<file path="src/rtl/hack_kbd_pkg.sv">
// Shared definitions for the PS/2 keyboard receiver: Hack key codes, PS/2 prefix bytes, RX states.
package hack_kbd_pkg;

    localparam logic [15:0] KEY_NEWLINE   = 16'd128;
    localparam logic [15:0] KEY_BACKSPACE = 16'd129;
    localparam logic [15:0] KEY_LEFT      = 16'd130;
    localparam logic [15:0] KEY_UP        = 16'd131;
    localparam logic [15:0] KEY_RIGHT     = 16'd132;
    localparam logic [15:0] KEY_DOWN      = 16'd133;
    localparam logic [15:0] KEY_HOME      = 16'd134;
    localparam logic [15:0] KEY_END       = 16'd135;
    localparam logic [15:0] KEY_PGUP      = 16'd136;
    localparam logic [15:0] KEY_PGDN      = 16'd137;
    localparam logic [15:0] KEY_INSERT    = 16'd138;
    localparam logic [15:0] KEY_DELETE    = 16'd139;
    localparam logic [15:0] KEY_ESC       = 16'd140;
    localparam logic [15:0] KEY_F1        = 16'd141;
    localparam logic [15:0] KEY_F12       = 16'd152;

    localparam logic [7:0] PS2_BREAK = 8'hF0;
    localparam logic [7:0] PS2_EXT   = 8'hE0;

    typedef enum logic [1:0] {
        RX_IDLE,
        RX_DATA,
        RX_PARITY,
        RX_STOP
    } rx_state_t;

endpackage

</file>
<file path="src/rtl/ps2_scancode_map.sv">
// Combinational lookup from a set-2 scancode (with E0-extended flag) to a Hack key code; 0 = unmapped.
module ps2_scancode_map
    import hack_kbd_pkg::*;
(
    input  logic        ext,
    input  logic [7:0]  scan_byte,
    output logic [15:0] code
);

    always_comb begin
        code = 16'd0;
        if (ext) begin
            case (scan_byte)
                8'h6B: code = KEY_LEFT;
                8'h75: code = KEY_UP;
                8'h74: code = KEY_RIGHT;
                8'h72: code = KEY_DOWN;
                8'h6C: code = KEY_HOME;
                8'h69: code = KEY_END;
                8'h7D: code = KEY_PGUP;
                8'h7A: code = KEY_PGDN;
                8'h70: code = KEY_INSERT;
                8'h71: code = KEY_DELETE;
                default: code = 16'd0;
            endcase
        end else begin
            case (scan_byte)
                8'h1C: code = 16'd65;  8'h32: code = 16'd66;  8'h21: code = 16'd67;
                8'h23: code = 16'd68;  8'h24: code = 16'd69;  8'h2B: code = 16'd70;
                8'h34: code = 16'd71;  8'h33: code = 16'd72;  8'h43: code = 16'd73;
                8'h3B: code = 16'd74;  8'h42: code = 16'd75;  8'h4B: code = 16'd76;
                8'h3A: code = 16'd77;  8'h31: code = 16'd78;  8'h44: code = 16'd79;
                8'h4D: code = 16'd80;  8'h15: code = 16'd81;  8'h2D: code = 16'd82;
                8'h1B: code = 16'd83;  8'h2C: code = 16'd84;  8'h3C: code = 16'd85;
                8'h2A: code = 16'd86;  8'h1D: code = 16'd87;  8'h22: code = 16'd88;
                8'h35: code = 16'd89;  8'h1A: code = 16'd90;
                8'h45: code = 16'd48;  8'h16: code = 16'd49;  8'h1E: code = 16'd50;
                8'h26: code = 16'd51;  8'h25: code = 16'd52;  8'h2E: code = 16'd53;
                8'h36: code = 16'd54;  8'h3D: code = 16'd55;  8'h3E: code = 16'd56;
                8'h46: code = 16'd57;
                8'h29: code = 16'd32;
                8'h5A: code = KEY_NEWLINE;
                8'h66: code = KEY_BACKSPACE;
                8'h76: code = KEY_ESC;
                8'h05: code = KEY_F1;
                8'h06: code = 16'd142;  8'h04: code = 16'd143;  8'h0C: code = 16'd144;
                8'h03: code = 16'd145;  8'h0B: code = 16'd146;  8'h83: code = 16'd147;
                8'h0A: code = 16'd148;  8'h01: code = 16'd149;  8'h09: code = 16'd150;
                8'h78: code = 16'd151;
                8'h07: code = KEY_F12;
                default: code = 16'd0;
            endcase
        end
    end

endmodule

</file>
<file path="src/rtl/ps2_keyboard_rx.sv">
// PS/2 keyboard receiver: conditions ps_clk/ps_data, deframes bytes, tracks the held Hack key code.
// Define PS2_EXT_KEYS_EN to decode E0-prefixed keys (arrows, Home/End, PgUp/PgDn, Ins/Del).
module ps2_keyboard_rx
    import hack_kbd_pkg::*;
#(
    parameter int FILTER_LEN  = 8,
    parameter int TIMEOUT_CYC = 50000
) (
    input  logic        clk_50,
    input  logic        rst,
    input  logic        ps_clk,
    input  logic        ps_data,
    output logic [15:0] key_code,
    output logic        key_strobe,
    output logic        frame_err
);

    localparam int FCW = $clog2(FILTER_LEN) + 1;
    localparam int TCW = $clog2(TIMEOUT_CYC + 1);

    logic [1:0]     clk_sync, data_sync;
    logic           filt_clk;
    logic [FCW-1:0] filt_cnt;
    logic           fall_pulse, sample_bit;
    logic [TCW-1:0] timer;
    logic           timeout;

    rx_state_t      state, state_n;
    logic [7:0]     shift_reg, shift_n;
    logic [2:0]     bit_cnt, bit_cnt_n;
    logic           parity_bit, parity_n;
    logic           byte_valid, byte_valid_n, frame_err_n;

    logic           brk_flag, ext_flag;
    logic [15:0]    map_code;

    // Synchronise both lines, then only accept a ps_clk level after FILTER_LEN agreeing samples.
    always_ff @(posedge clk_50 or posedge rst) begin
        if (rst) begin
            clk_sync   <= 2'b11;
            data_sync  <= 2'b11;
            filt_clk   <= 1'b1;
            filt_cnt   <= '0;
            fall_pulse <= 1'b0;
            sample_bit <= 1'b1;
        end else begin
            clk_sync   <= {clk_sync[0], ps_clk};
            data_sync  <= {data_sync[0], ps_data};
            fall_pulse <= 1'b0;
            sample_bit <= data_sync[1];
            if (clk_sync[1] != filt_clk) begin
                if (filt_cnt == FCW'(FILTER_LEN - 1)) begin
                    filt_clk   <= clk_sync[1];
                    filt_cnt   <= '0;
                    fall_pulse <= filt_clk;
                end else begin
                    filt_cnt <= filt_cnt + FCW'(1);
                end
            end else begin
                filt_cnt <= '0;
            end
        end
    end

    assign timeout = (timer >= TCW'(TIMEOUT_CYC - 1));

    always_ff @(posedge clk_50 or posedge rst) begin
        if (rst) begin
            state      <= RX_IDLE;
            shift_reg  <= '0;
            bit_cnt    <= '0;
            parity_bit <= 1'b0;
            byte_valid <= 1'b0;
            frame_err  <= 1'b0;
            timer      <= '0;
        end else begin
            state      <= state_n;
            shift_reg  <= shift_n;
            bit_cnt    <= bit_cnt_n;
            parity_bit <= parity_n;
            byte_valid <= byte_valid_n;
            frame_err  <= frame_err_n;
            if (state == RX_IDLE || fall_pulse)
                timer <= '0;
            else if (!timeout)
                timer <= timer + TCW'(1);
        end
    end

    // Frame FSM: one step per filtered falling edge; a stalled partial frame is dropped on timeout.
    always_comb begin
        state_n      = state;
        shift_n      = shift_reg;
        bit_cnt_n    = bit_cnt;
        parity_n     = parity_bit;
        byte_valid_n = 1'b0;
        frame_err_n  = 1'b0;
        if (state != RX_IDLE && timeout && !fall_pulse) begin
            state_n     = RX_IDLE;
            frame_err_n = 1'b1;
        end else if (fall_pulse) begin
            case (state)
                RX_IDLE: begin
                    if (!sample_bit) begin
                        state_n   = RX_DATA;
                        bit_cnt_n = '0;
                    end else begin
                        frame_err_n = 1'b1;
                    end
                end
                RX_DATA: begin
                    shift_n = {sample_bit, shift_reg[7:1]};
                    if (bit_cnt == 3'd7)
                        state_n = RX_PARITY;
                    else
                        bit_cnt_n = bit_cnt + 3'd1;
                end
                RX_PARITY: begin
                    parity_n = sample_bit;
                    state_n  = RX_STOP;
                end
                RX_STOP: begin
                    if (sample_bit && (^{shift_reg, parity_bit}))
                        byte_valid_n = 1'b1;
                    else
                        frame_err_n = 1'b1;
                    state_n = RX_IDLE;
                end
                default: state_n = RX_IDLE;
            endcase
        end
    end

    ps2_scancode_map u_map (
        .ext       (ext_flag),
        .scan_byte (shift_reg),
        .code      (map_code)
    );

    // Make/break decoder: last make wins; a break only clears the key currently held.
    always_ff @(posedge clk_50 or posedge rst) begin
        if (rst) begin
            key_code   <= '0;
            key_strobe <= 1'b0;
            brk_flag   <= 1'b0;
            ext_flag   <= 1'b0;
        end else begin
            key_strobe <= 1'b0;
            if (byte_valid) begin
                if (shift_reg == PS2_BREAK) begin
                    brk_flag <= 1'b1;
                end else if (shift_reg == PS2_EXT) begin
`ifdef PS2_EXT_KEYS_EN
                    ext_flag <= 1'b1;
`else
                    ext_flag <= 1'b0;
`endif
                end else begin
                    brk_flag <= 1'b0;
                    ext_flag <= 1'b0;
                    if (!brk_flag && map_code != 16'd0 && map_code != key_code) begin
                        key_code   <= map_code;
                        key_strobe <= 1'b1;
                    end else if (brk_flag && map_code != 16'd0 && map_code == key_code) begin
                        key_code   <= 16'd0;
                        key_strobe <= 1'b1;
                    end
                end
            end
        end
    end

endmodule

</file>
<file path="config.mk">
export PLATFORM = asap7
export DESIGN_NAME = ps2_keyboard_rx
export DESIGN_NICKNAME = d
export VERILOG_FILES = /design/src/rtl/hack_kbd_pkg.sv /design/src/rtl/ps2_scancode_map.sv /design/src/rtl/ps2_keyboard_rx.sv
export SDC_FILE = /design/constraint.sdc
export NUM_CORES = 1
export LEC_CHECK = 0
export CELL_PAD_IN_SITES_DETAIL_PLACEMENT = 0
export CELL_PAD_IN_SITES_GLOBAL_PLACEMENT = 2
export CORE_MARGIN = 3
export CORE_UTILIZATION = 35
export CORNER = BC
export DETAILED_ROUTE_END_ITERATION = 12
export DONT_BUFFER_PORTS = 1
export PLACE_DENSITY = 0.68
export SKIP_CTS_REPAIR_TIMING = 1
export SYNTH_ARGS = -nofsm -noshare
export SYNTH_HDL_FRONTEND = slang
export SYNTH_HIERARCHICAL = 1
export SYNTH_MINIMUM_KEEP_SIZE = 0
export SYNTH_SLANG_ARGS = --single-unit
export TNS_END_PERCENT = 100
</file>
<file path="constraint.sdc">
# times in ps, capacitances in fF
create_clock -name clk_50 -period 1100 [get_ports clk_50]
set_input_delay 55 -clock clk_50 [delete_from_list [all_inputs] [get_ports clk_50]]
set_output_delay 55 -clock clk_50 [all_outputs]
set_load 1 [all_outputs]
</file>
==> flow_summary.yaml, run 1 <==
status:
  outcome: "finished, final reports clean"
routing:
  ant_nets: 0
  viasPerCell: 7.17
  detail_route.iter0.violations: 149
  drt_wl_total_mm: 1.31
  drc: 0
  drt_pass1_iterations: 3
  via_count: 4407
  wl_per_cell_um: 2.13
cts:
  cts_num_sinks: 61
  clk_latency_ps: 46
  clk_pin_slew_ps: 17
  clockBufferDepth: 2
  cts_max_level: 3
  cts_root_buf: "BUFx4"
  cts_made_buffers: 9
  cts_tree: "done"
setup_path:
  r2r_start: "shift_reg[1]"
  required_ps: 1132
  cp_num_cells: 13
  path_max_fanout: 28
  reg2regPathDepth: 13
  critPathMaxStageDelay_ps: 70
  crit_path_end: "key_code[5]"
  reg2reg_to: "key_code[5]"
  cp.arrival_ps: 516
  crit_path_end_kind: "flip-flop"
  r2r_setup_slack_ps: 616
  cp_num_buf_inv: 2
  path_cells: "INVx1 -> INVx2 -> AND2x2 -> OR3x1 -> OA211x2 -> OR4x1 -> AO32x1 -> XOR2x2 -> AND4x1 -> AND5x1 -> AO21x1 -> AO21x1 -> AO22x1"
  slowest_stage: "INVx1"
  crit_type: "flip-flop to flip-flop"
  start_kind: "flip-flop"
  worstSetupStartpoint: "shift_reg[1]"
  critPathTopFamily: "compound AO/OA/AOI/OAI gates"
  cpMostUsedCell: "AO21x1"
global_route:
  gr-total-overflow: 0
  grt_pass1_wl_mm: 2.07
  grt_pass1_vias: 3961
  grt_usage_pct: 4.23
  grt_max_degree: 62
floorplan:
  dieArea_um2: 375
  core_um2: 173
  die_w_um: 19.4
  fp.dieH_um: 19.4
  initial_utilization_pct: 36.2
  rows: 48
  ios: 22
placed_design:
  dpl_cell_area_um2: 65.4
  numPortBuffers: 0
  hpwl_um: 927
  gp_congestion: 0.523
power_and_ir_drop:
  p_int_mw: 0.0975
  seqPwrFrac_pct: 41.6
  combinationalPowerShare_pct: 12.5
  p_leak_nw: 37.2
  switching_share_pct: 32.1
  irDropWorstVdd_uv: 757
  pwr_density_cell_mw_per_mm2: 2140
  p_sw_mw: 0.0462
  clockPowerShare_pct: 45.9
logic_synthesis:
  yosys_warnings: 33
  yosys.cell_count.top_type: "DFFASRHQNx1"
  synthesis.area_um2: 62.5
  synth_top_area_share_pct: 37.0
  synth_area_leaders: "DFFASRHQNx1, AO21x1, XOR2x2"
  synthFlopType: "DFFASRHQNx1"
  avgSynthCellArea_um2: 0.135
  synthDistinctLibCells: 40
  synth_area_leader_cell: "DFFASRHQNx1"
  netlist_instances: 464
  async_reset_ff_share_pct: 100
  synth_commonest_cells: "DFFASRHQNx1, INVx1, AO21x1"
  ys_ff_latch: 61
  ys_seq_area_share_pct: 37.0
finish:
  diodes: 0
  drive_above_1_share_pct: 26.6
  syn_to_final_growth_pct: 7.65
  nNetsFinal: 518
  fin_area_um2: 67.3
flow_run:
  maxCapViolCount: 0
timing:
  final-setup-viol-count: 0
  hold_viol_final: 0
  fmax_ghz: 2.07
  tightest_slew_ps: 228
  clock_skew_ps: 3.51
  rsz0062_at_grt: "false"
  final.setup.tns_ps: 0
  slew-limit-headroom_pct: 28.9
  post-route-period-util_pct: 44.0
  slew_violations: 0
  fin_crit_ps: 484
worst_hold_path:
  hold_class: "input pin to flip-flop"
==> placed cells by master, fill, tap and decap left out, types with 2 or more instances in the layout <==
master and count:
OR4x2 2, AND3x1 28, INVx2 4, BUFx2 3
AO22x1 18, BUFx4 9, XOR2x2 24, OR4x1 8
AO32x1 17, OR5x1 5, OA21x2 21, OAI21x1 10
OR3x1 11, AND5x1 4, OA211x2 15, TIELOx1 14
NAND2x1 8, NOR3x1 3, AO21x1 44, INVx1 52
OR2x2 7, TIEHIx1 61, NOR2x1 15, AOI21x1 5
DFFASRHQNx1 61, INVx4 3, AOI211x1 2, INVx3 2
OR3x4 2, AND4x1 8, AO221x1 5, XNOR2x2 11
AND2x2 28
==> layout make-up <==
| type | instances | area (um2) |
|---|---|---|
| clock buffers | 12 | 1.40 |
| clock inverters | 4 | 0.365 |
| fillers | 912 | 106 |
| inverters | 58 | 2.65 |
| multi-input cells | 307 | 33.5 |
| flip-flops and latches | 61 | 23.1 |
| well taps | 96 | 2.80 |
| tie cells | 75 | 3.28 |
| repair buffers | 2 | 0.146 |
==> per-stage QoR <==
step                util [%]  total power, mW  setup WS (ps)  hold WS (ps)  instances
global placement        37.8           0.0787            624          31.0        597
floorplan                  -           0.0779            716          30.8        536
finish                  38.9            0.144            616          5.73        615
CTS                     38.8            0.145            619         -7.16        613
global route            38.9            0.149            599          1.62        615
detailed placement      37.8           0.0790            625          31.3        597
==> layer usage <==
| layer | track usage (%) | wire [um] |
|---|---|---|
| M7 | 0 | 0 |
| M6 | 0 | 0 |
| M5 | 0.582 | 15 |
| M4 | 1.39 | 105 |
| M3 | 8.88 | 677 |
| M2 | 9.51 | 515 |
==> power groups by stage <==
stage               logic, mW  clock network (mW)  registers, mW
floorplan              0.0172                   0         0.0607
global placement       0.0177                   0         0.0611
detailed placement     0.0178                   0         0.0612
CTS                    0.0178              0.0674         0.0598
global route           0.0191              0.0700         0.0600
finish                 0.0180              0.0660         0.0598
==> cells by family after synthesis <==
family	synth area share, %
AO/OA/AOI/OAI	24.6
AND/OR/NAND/NOR	20.1
buffers and inverters	9.17
flip-flops	37.0
XOR/XNOR	8.98
other	0.210
==> worst min path at each step <==
stage / start / end / cells past startpoint
global placement: data_sync[1] / sample_bit / 1
floorplan: clk_sync[0] / clk_sync[1] / 1
finish: ps_clk / clk_sync[0] / 1
CTS: ps_clk / clk_sync[0] / 0
detailed placement: data_sync[0] / data_sync[1] / 1
global route: ps_clk / clk_sync[0] / 1
Power figures use the tool's default switching activity.
==> inputs of run 2 (changes only) <==
--- a/config.mk
+++ b/config.mk
@@ -5,6 +5,7 @@
 export SDC_FILE = /design/constraint.sdc
 export NUM_CORES = 1
 export LEC_CHECK = 0
+export ABC_AREA = 1
 export CELL_PAD_IN_SITES_DETAIL_PLACEMENT = 0
 export CELL_PAD_IN_SITES_GLOBAL_PLACEMENT = 2
 export CORE_MARGIN = 3
==> constraint.sdc (replaced) <==
# times in ps, capacitances in fF
create_clock -name clk_50 -period 450 [get_ports clk_50]
set_input_delay 22.5 -clock clk_50 [delete_from_list [all_inputs] [get_ports clk_50]]
set_output_delay 22.5 -clock clk_50 [all_outputs]
set_load 1 [all_outputs]
==> flow_summary.yaml, run 2 <==
logic_synthesis:
  synth_top_area_share_pct: 30.5
  yosys_warnings: 33
  synth_area_leader_cell: "DFFASRHQNx1"
  synth-adder-area-share_pct: 0
  netlist_instances: 586
  avgSynthCellArea_um2: 0.129
  synth_xor_xnor_area_share_pct: 4.67
  ys_ff_latch: 61
  synthSimpleGateAreaFrac_pct: 32.8
  async_reset_ff_share_pct: 100
  ys_seq_area_share_pct: 30.5
  synth_area_leaders: "DFFASRHQNx1, NAND2x1, OAI21x1"
  synthDistinctLibCells: 43
  synthFlopType: "DFFASRHQNx1"
  synth_compound_area_share_pct: 21.7
  yosys.cell_count.top_type: "INVx1"
  synth_comb_area_leader: "simple AND/OR/NAND/NOR gates"
  synthesis.area_um2: 75.9
  synth_commonest_cells: "INVx1, NAND2x1, DFFASRHQNx1"
global_route:
  grt_pass1_wl_mm: 2.41
  grt_usage_pct: 4.29
  gr-total-overflow: 0
  grt_max_degree: 62
  grt_pass1_vias: 4638
finish:
  mostFrequentLayoutCell: "INVx1"
  syn_to_final_growth_pct: 7.71
  instances_no_fill: 767
  fin_area_um2: 81.7
  final_core_util_pct: 38.9
  mostFrequentLayoutCells: "INVx1, NAND2x1, DFFASRHQNx1, TIEHIx1, NOR2x1"
  drive_above_1_share_pct: 19.7
  n_fill_cell: 1052
  nNetsFinal: 661
  diodes: 0
flow_run:
  maxCapViolCount: 0
cts:
  cts_root_buf: "BUFx4"
  cts_num_sinks: 61
  cts_made_buffers: 9
  clk_pin_slew_ps: 16
  clockBufferDepth: 2
  cts_max_level: 3
  cts_tree: "done"
  clk_latency_ps: 48
routing:
  route.m4.wl_um: 74
  ant_nets: 0
  wl_per_cell_um: 1.94
  viasPerCell: 6.41
  drt_wl_total_mm: 1.49
  routed-wl-m3_um: 768
  detail_route.iter0.violations: 111
  via_count: 4914
  drc: 0
  m2_length_um: 620
  drt_pass1_iterations: 3
  top_layer_used: "M5"
setup_path:
  path_max_fanout: 17
  start_kind: "flip-flop"
  r2r_start: "shift_reg[5]"
  crit_path_end_kind: "flip-flop"
  crit_type: "flip-flop to flip-flop"
  reg2regPathDepth: 16
  r2r_setup_slack_ps: 60
  required_ps: 483
  cp.arrival_ps: 423
  worstSetupStartpoint: "shift_reg[5]"
placed_design:
  dpl_cell_area_um2: 79.4
  place_inst: 744
  numPortBuffers: 0
  hpwl_mm: 1.17
  gp_congestion: 0.558
timing:
  fmax_ghz: 2.56
  slew-limit-headroom_pct: 32.7
  final-setup-viol-count: 0
  fin_crit_ps: 390
  final.setup.tns_ps: 0
  tightest_slew_ps: 215
  hold_viol_final: 0
  post-route-period-util_pct: 86.7
  clock_skew_ps: 3.56
  slew_violations: 0
  rsz0062_at_grt: "false"
status:
  outcome: "finished, final reports clean"
floorplan:
  core_um2: 210
  fp.dieH_um: 20.7
  die_w_um: 20.7
  initial_utilization_pct: 36.1
  dieArea_um2: 429
  rows: 53
  ios: 22
power_and_ir_drop:
  irDropWorstVdd_uv: 1770
  total_power_mw: 0.364
  pwr_density_cell_mw_per_mm2: 4460
  p_leak_nw: 44.5
worst_hold_path:
  hold_class: "input pin to asynchronous set/reset pin"
run 2: critical path, cell delays in order, from the launching register on:
cell,delay [ps]
DFFASRHQNx1,53
INVx1,41
NOR2x2,37
INVx1,32
NOR2x1,14
AOI21x1,13
NAND3x1,11
NOR3x1,11
OAI21x1,13
XOR2x2,27
AND2x2,14
NAND2x1,9
NOR2x2,12
NAND3x2,19
NAND2x2,17
NAND2x2,26
OAI21x1,15
run 2: logic make-up (layout without fill, tap and decap cells):
family | after synthesis | in the layout
other cells | 3 | 75
simple gates | 238 | 238
compound gates | 143 | 143
flops | 61 | 61
xor+xnor | 22 | 22
buf+inv | 119 | 122
run 2: layout make-up:
| cell class | instances | area (um2) | share of cell area [%] |
|---|---|---|---|
| multi-input combinational | 403 | 44.9 | 54.9 |
| sequential | 61 | 23.1 | 28.3 |
| inverter | 95 | 4.69 | 5.75 |
| tie | 75 | 3.28 | 4.01 |
| tap | 106 | 3.09 | 3.78 |
| clock buffer | 11 | 1.33 | 1.62 |
| timing repair buffer | 12 | 0.933 | 1.14 |
| clock inverter | 4 | 0.365 | 0.446 |
run 2: per-stage QoR:
| stage | setup WS, ps | hold WS (ps) |
|---|---|---|
| finish | 60.0 | 4.93 |
| global route | 46.1 | 4.06 |
| CTS | 64.6 | -41.5 |
| detailed placement | 67.4 | 12.6 |
| global placement | 68.9 | 12.6 |
| floorplan | 104 | 12.5 |
run 2: metal layers:
layer	vias up	track usage, %
M3	146	8.81
M7	-	0
M4	27	1.28
M5	0	0.824
M1	1937	-
M2	2804	9.75
M6	0	0
run 2: worst paths after layout:
check / end
max: key_code[3]
min: filt_cnt[2]
max reg2reg: key_code[3]
min reg2reg: sample_bit
max in group asynchronous: data_sync[0]
min in group clk_50: clk_sync[0]
run 2: where the power goes:
group / switching, mW / leakage, nW / internal [mW]
clock network: 0.0828 / 1.34 / 0.0782
registers: 0.00774 / 6.49 / 0.141
logic: 0.0330 / 36.6 / 0.0212
==> inputs of run 3 (changes only) <==
--- a/config.mk
+++ b/config.mk
@@ -8,13 +8,15 @@
 export ABC_AREA = 1
 export CELL_PAD_IN_SITES_DETAIL_PLACEMENT = 0
 export CELL_PAD_IN_SITES_GLOBAL_PLACEMENT = 2
-export CORE_MARGIN = 3
+export CORE_MARGIN = 1
 export CORE_UTILIZATION = 35
 export CORNER = BC
+export CTS_BUF_LIST = BUFx2_ASAP7_75t_R BUFx4_ASAP7_75t_R BUFx8_ASAP7_75t_R
 export DETAILED_ROUTE_END_ITERATION = 12
 export DONT_BUFFER_PORTS = 1
 export PLACE_DENSITY = 0.68
 export SKIP_CTS_REPAIR_TIMING = 1
+export SLEW_MARGIN = 10
 export SYNTH_ARGS = -nofsm -noshare
 export SYNTH_HDL_FRONTEND = slang
 export SYNTH_HIERARCHICAL = 1
==> flow_summary.yaml, run 3 (synthesized netlist as in run 2, its figures left out) <==
global_route:
  grt_pass1_vias: 4596
  grt_max_degree: 62
  gr-total-overflow: 0
  grt_pass1_wl_mm: 2.31
  grt_usage_pct: 6.40
finish:
  ff_latch_area_um2: 23.1
  n_fill_cell: 1079
  nNetsFinal: 660
  multi_input_area_um2: 44.9
  mostFrequentLayoutCell: "INVx1"
  diodes: 0
  drive_above_1_share_pct: 19.5
  mostFrequentLayoutCells: "INVx1, NAND2x1, DFFASRHQNx1, TIEHIx1, NOR2x1"
  syn_to_final_growth_pct: 7.36
floorplan:
  ios: 22
  core_um2: 214
  rows: 54
  fp.dieH_um: 16.7
  initial_utilization_pct: 35.4
  die_w_um: 16.7
  dieArea_um2: 280
setup_path:
  critPathMaxStageDelay_ps: 58
  r2r_start: "shift_reg[3]"
  critPathTopFamily: "simple AND/OR/NAND/NOR gates"
  r2r_setup_slack_ps: 51
  slowest_stage: "DFFASRHQNx1"
  crit_type: "flip-flop to flip-flop"
  reg2regPathDepth: 16
  path_cells: "INVx3 -> INVx2 -> NOR2x1 -> NAND2x2 -> OR2x2 -> NAND3x1 -> NAND2x1 -> AOI21x1 -> XOR2x2 -> AND2x2 -> NAND2x1 -> NOR2x2 -> NAND3x2 -> NAND2x2 -> NAND2x2 -> OAI21x1"
  path_max_fanout: 17
  cpMostUsedCell: "NAND2x2"
  start_kind: "flip-flop"
  reg2reg_to: "key_code[13]"
  cp.arrival_ps: 430
  cp_num_buf_inv: 2
  required_ps: 481
  crit_path_end_kind: "flip-flop"
timing:
  setup_slack_ps: 51.0
  rsz0062_at_grt: "false"
  final.setup.tns_ps: 0
  fmax_ghz: 2.51
  clock_skew_ps: 3.57
  slew-limit-headroom_pct: 34.8
  post-route-period-util_pct: 88.7
  slew_violations: 0
  hold_viol_final: 0
  final-setup-viol-count: 0
  tightest_slew_ps: 209
  fin_crit_ps: 399
routing:
  viasPerCell: 6.36
  via_count: 4885
  drt_wl_total_mm: 1.42
  drc: 0
  detail_route.iter0.violations: 98
  ant_nets: 0
  drt_pass1_iterations: 3
  wl_per_cell_um: 1.85
placed_design:
  numPortBuffers: 0
  gp_congestion: 0.581
  hpwl_mm: 1.11
  dp_slack_ps: 61.6
cts:
  clk_pin_slew_ps: 16
  cts_tree: "done"
  cts_max_level: 3
  cts_made_buffers: 9
  clk_latency_ps: 47
  clockBufferDepth: 2
  cts_num_sinks: 61
  cts_root_buf: "BUFx4"
flow_run:
  maxCapViolCount: 0
power_and_ir_drop:
  p_leak_nw: 44.1
  irDropWorstVdd_uv: 1470
  pwr_density_cell_mw_per_mm2: 4220
status:
  outcome: "finished, final reports clean"
worst_hold_path:
  hold_class: "input pin to asynchronous set/reset pin"
run 3: through the flow:
stage | cells | hold WS (ps) | total power [mW] | utilization, % | area, um2
after floorplan | 658 | 12.5 | 0.203 | - | 79.0
after global routing | 768 | 5.07 | 0.359 | 38.0 | 81.4
after detailed placement | 745 | 12.6 | 0.205 | 37.1 | 79.4
final | 768 | 8.82 | 0.344 | 38.0 | 81.4
after global placement | 745 | 12.6 | 0.205 | 37.1 | 79.4
after CTS | 760 | -40.9 | 0.347 | 37.8 | 80.9
run 3: worst max path at each step:
stage	from	end	slack, ps	cells after the start
after floorplan	shift_reg[4]	key_code[3]	104	17
after global placement	shift_reg[5]	key_code[0]	61	16
after detailed placement	shift_reg[5]	key_code[12]	62	16
after CTS	shift_reg[3]	key_code[12]	59	16
after global routing	shift_reg[5]	key_code[12]	41	16
final	shift_reg[3]	key_code[13]	51	16
run 3: routing by layer:
metal / vias to the layer above / wire [um] / track usage (%)
M2: 2760 / 580 / 14.7
M4: 29 / 72 / 1.48
M6: 0 / 0 / 0
M7: - / 0 / 0
M3: 162 / 733 / 13.3
M1: 1934 / - / -
M5: 0 / 30 / 1.52
run 3: where the power goes:
| group | internal [mW] | switching (mW) | total, mW |
|---|---|---|---|
| combinational | 0.0212 | 0.0326 | 0.0538 |
| clock | 0.0646 | 0.0757 | 0.140 |
| sequential | 0.141 | 0.00800 | 0.149 |
run 3: cell type report:
cell class	count	area share, %
Clock buffer	11	1.43
Timing Repair Buffer	11	1.04
Sequential cell	61	28.4
Clock inverter	4	0.358
Inverter	95	5.76
Tie cell	75	4.03
Multi-Input combinational cell	403	55.1
Tap cell	108	3.87
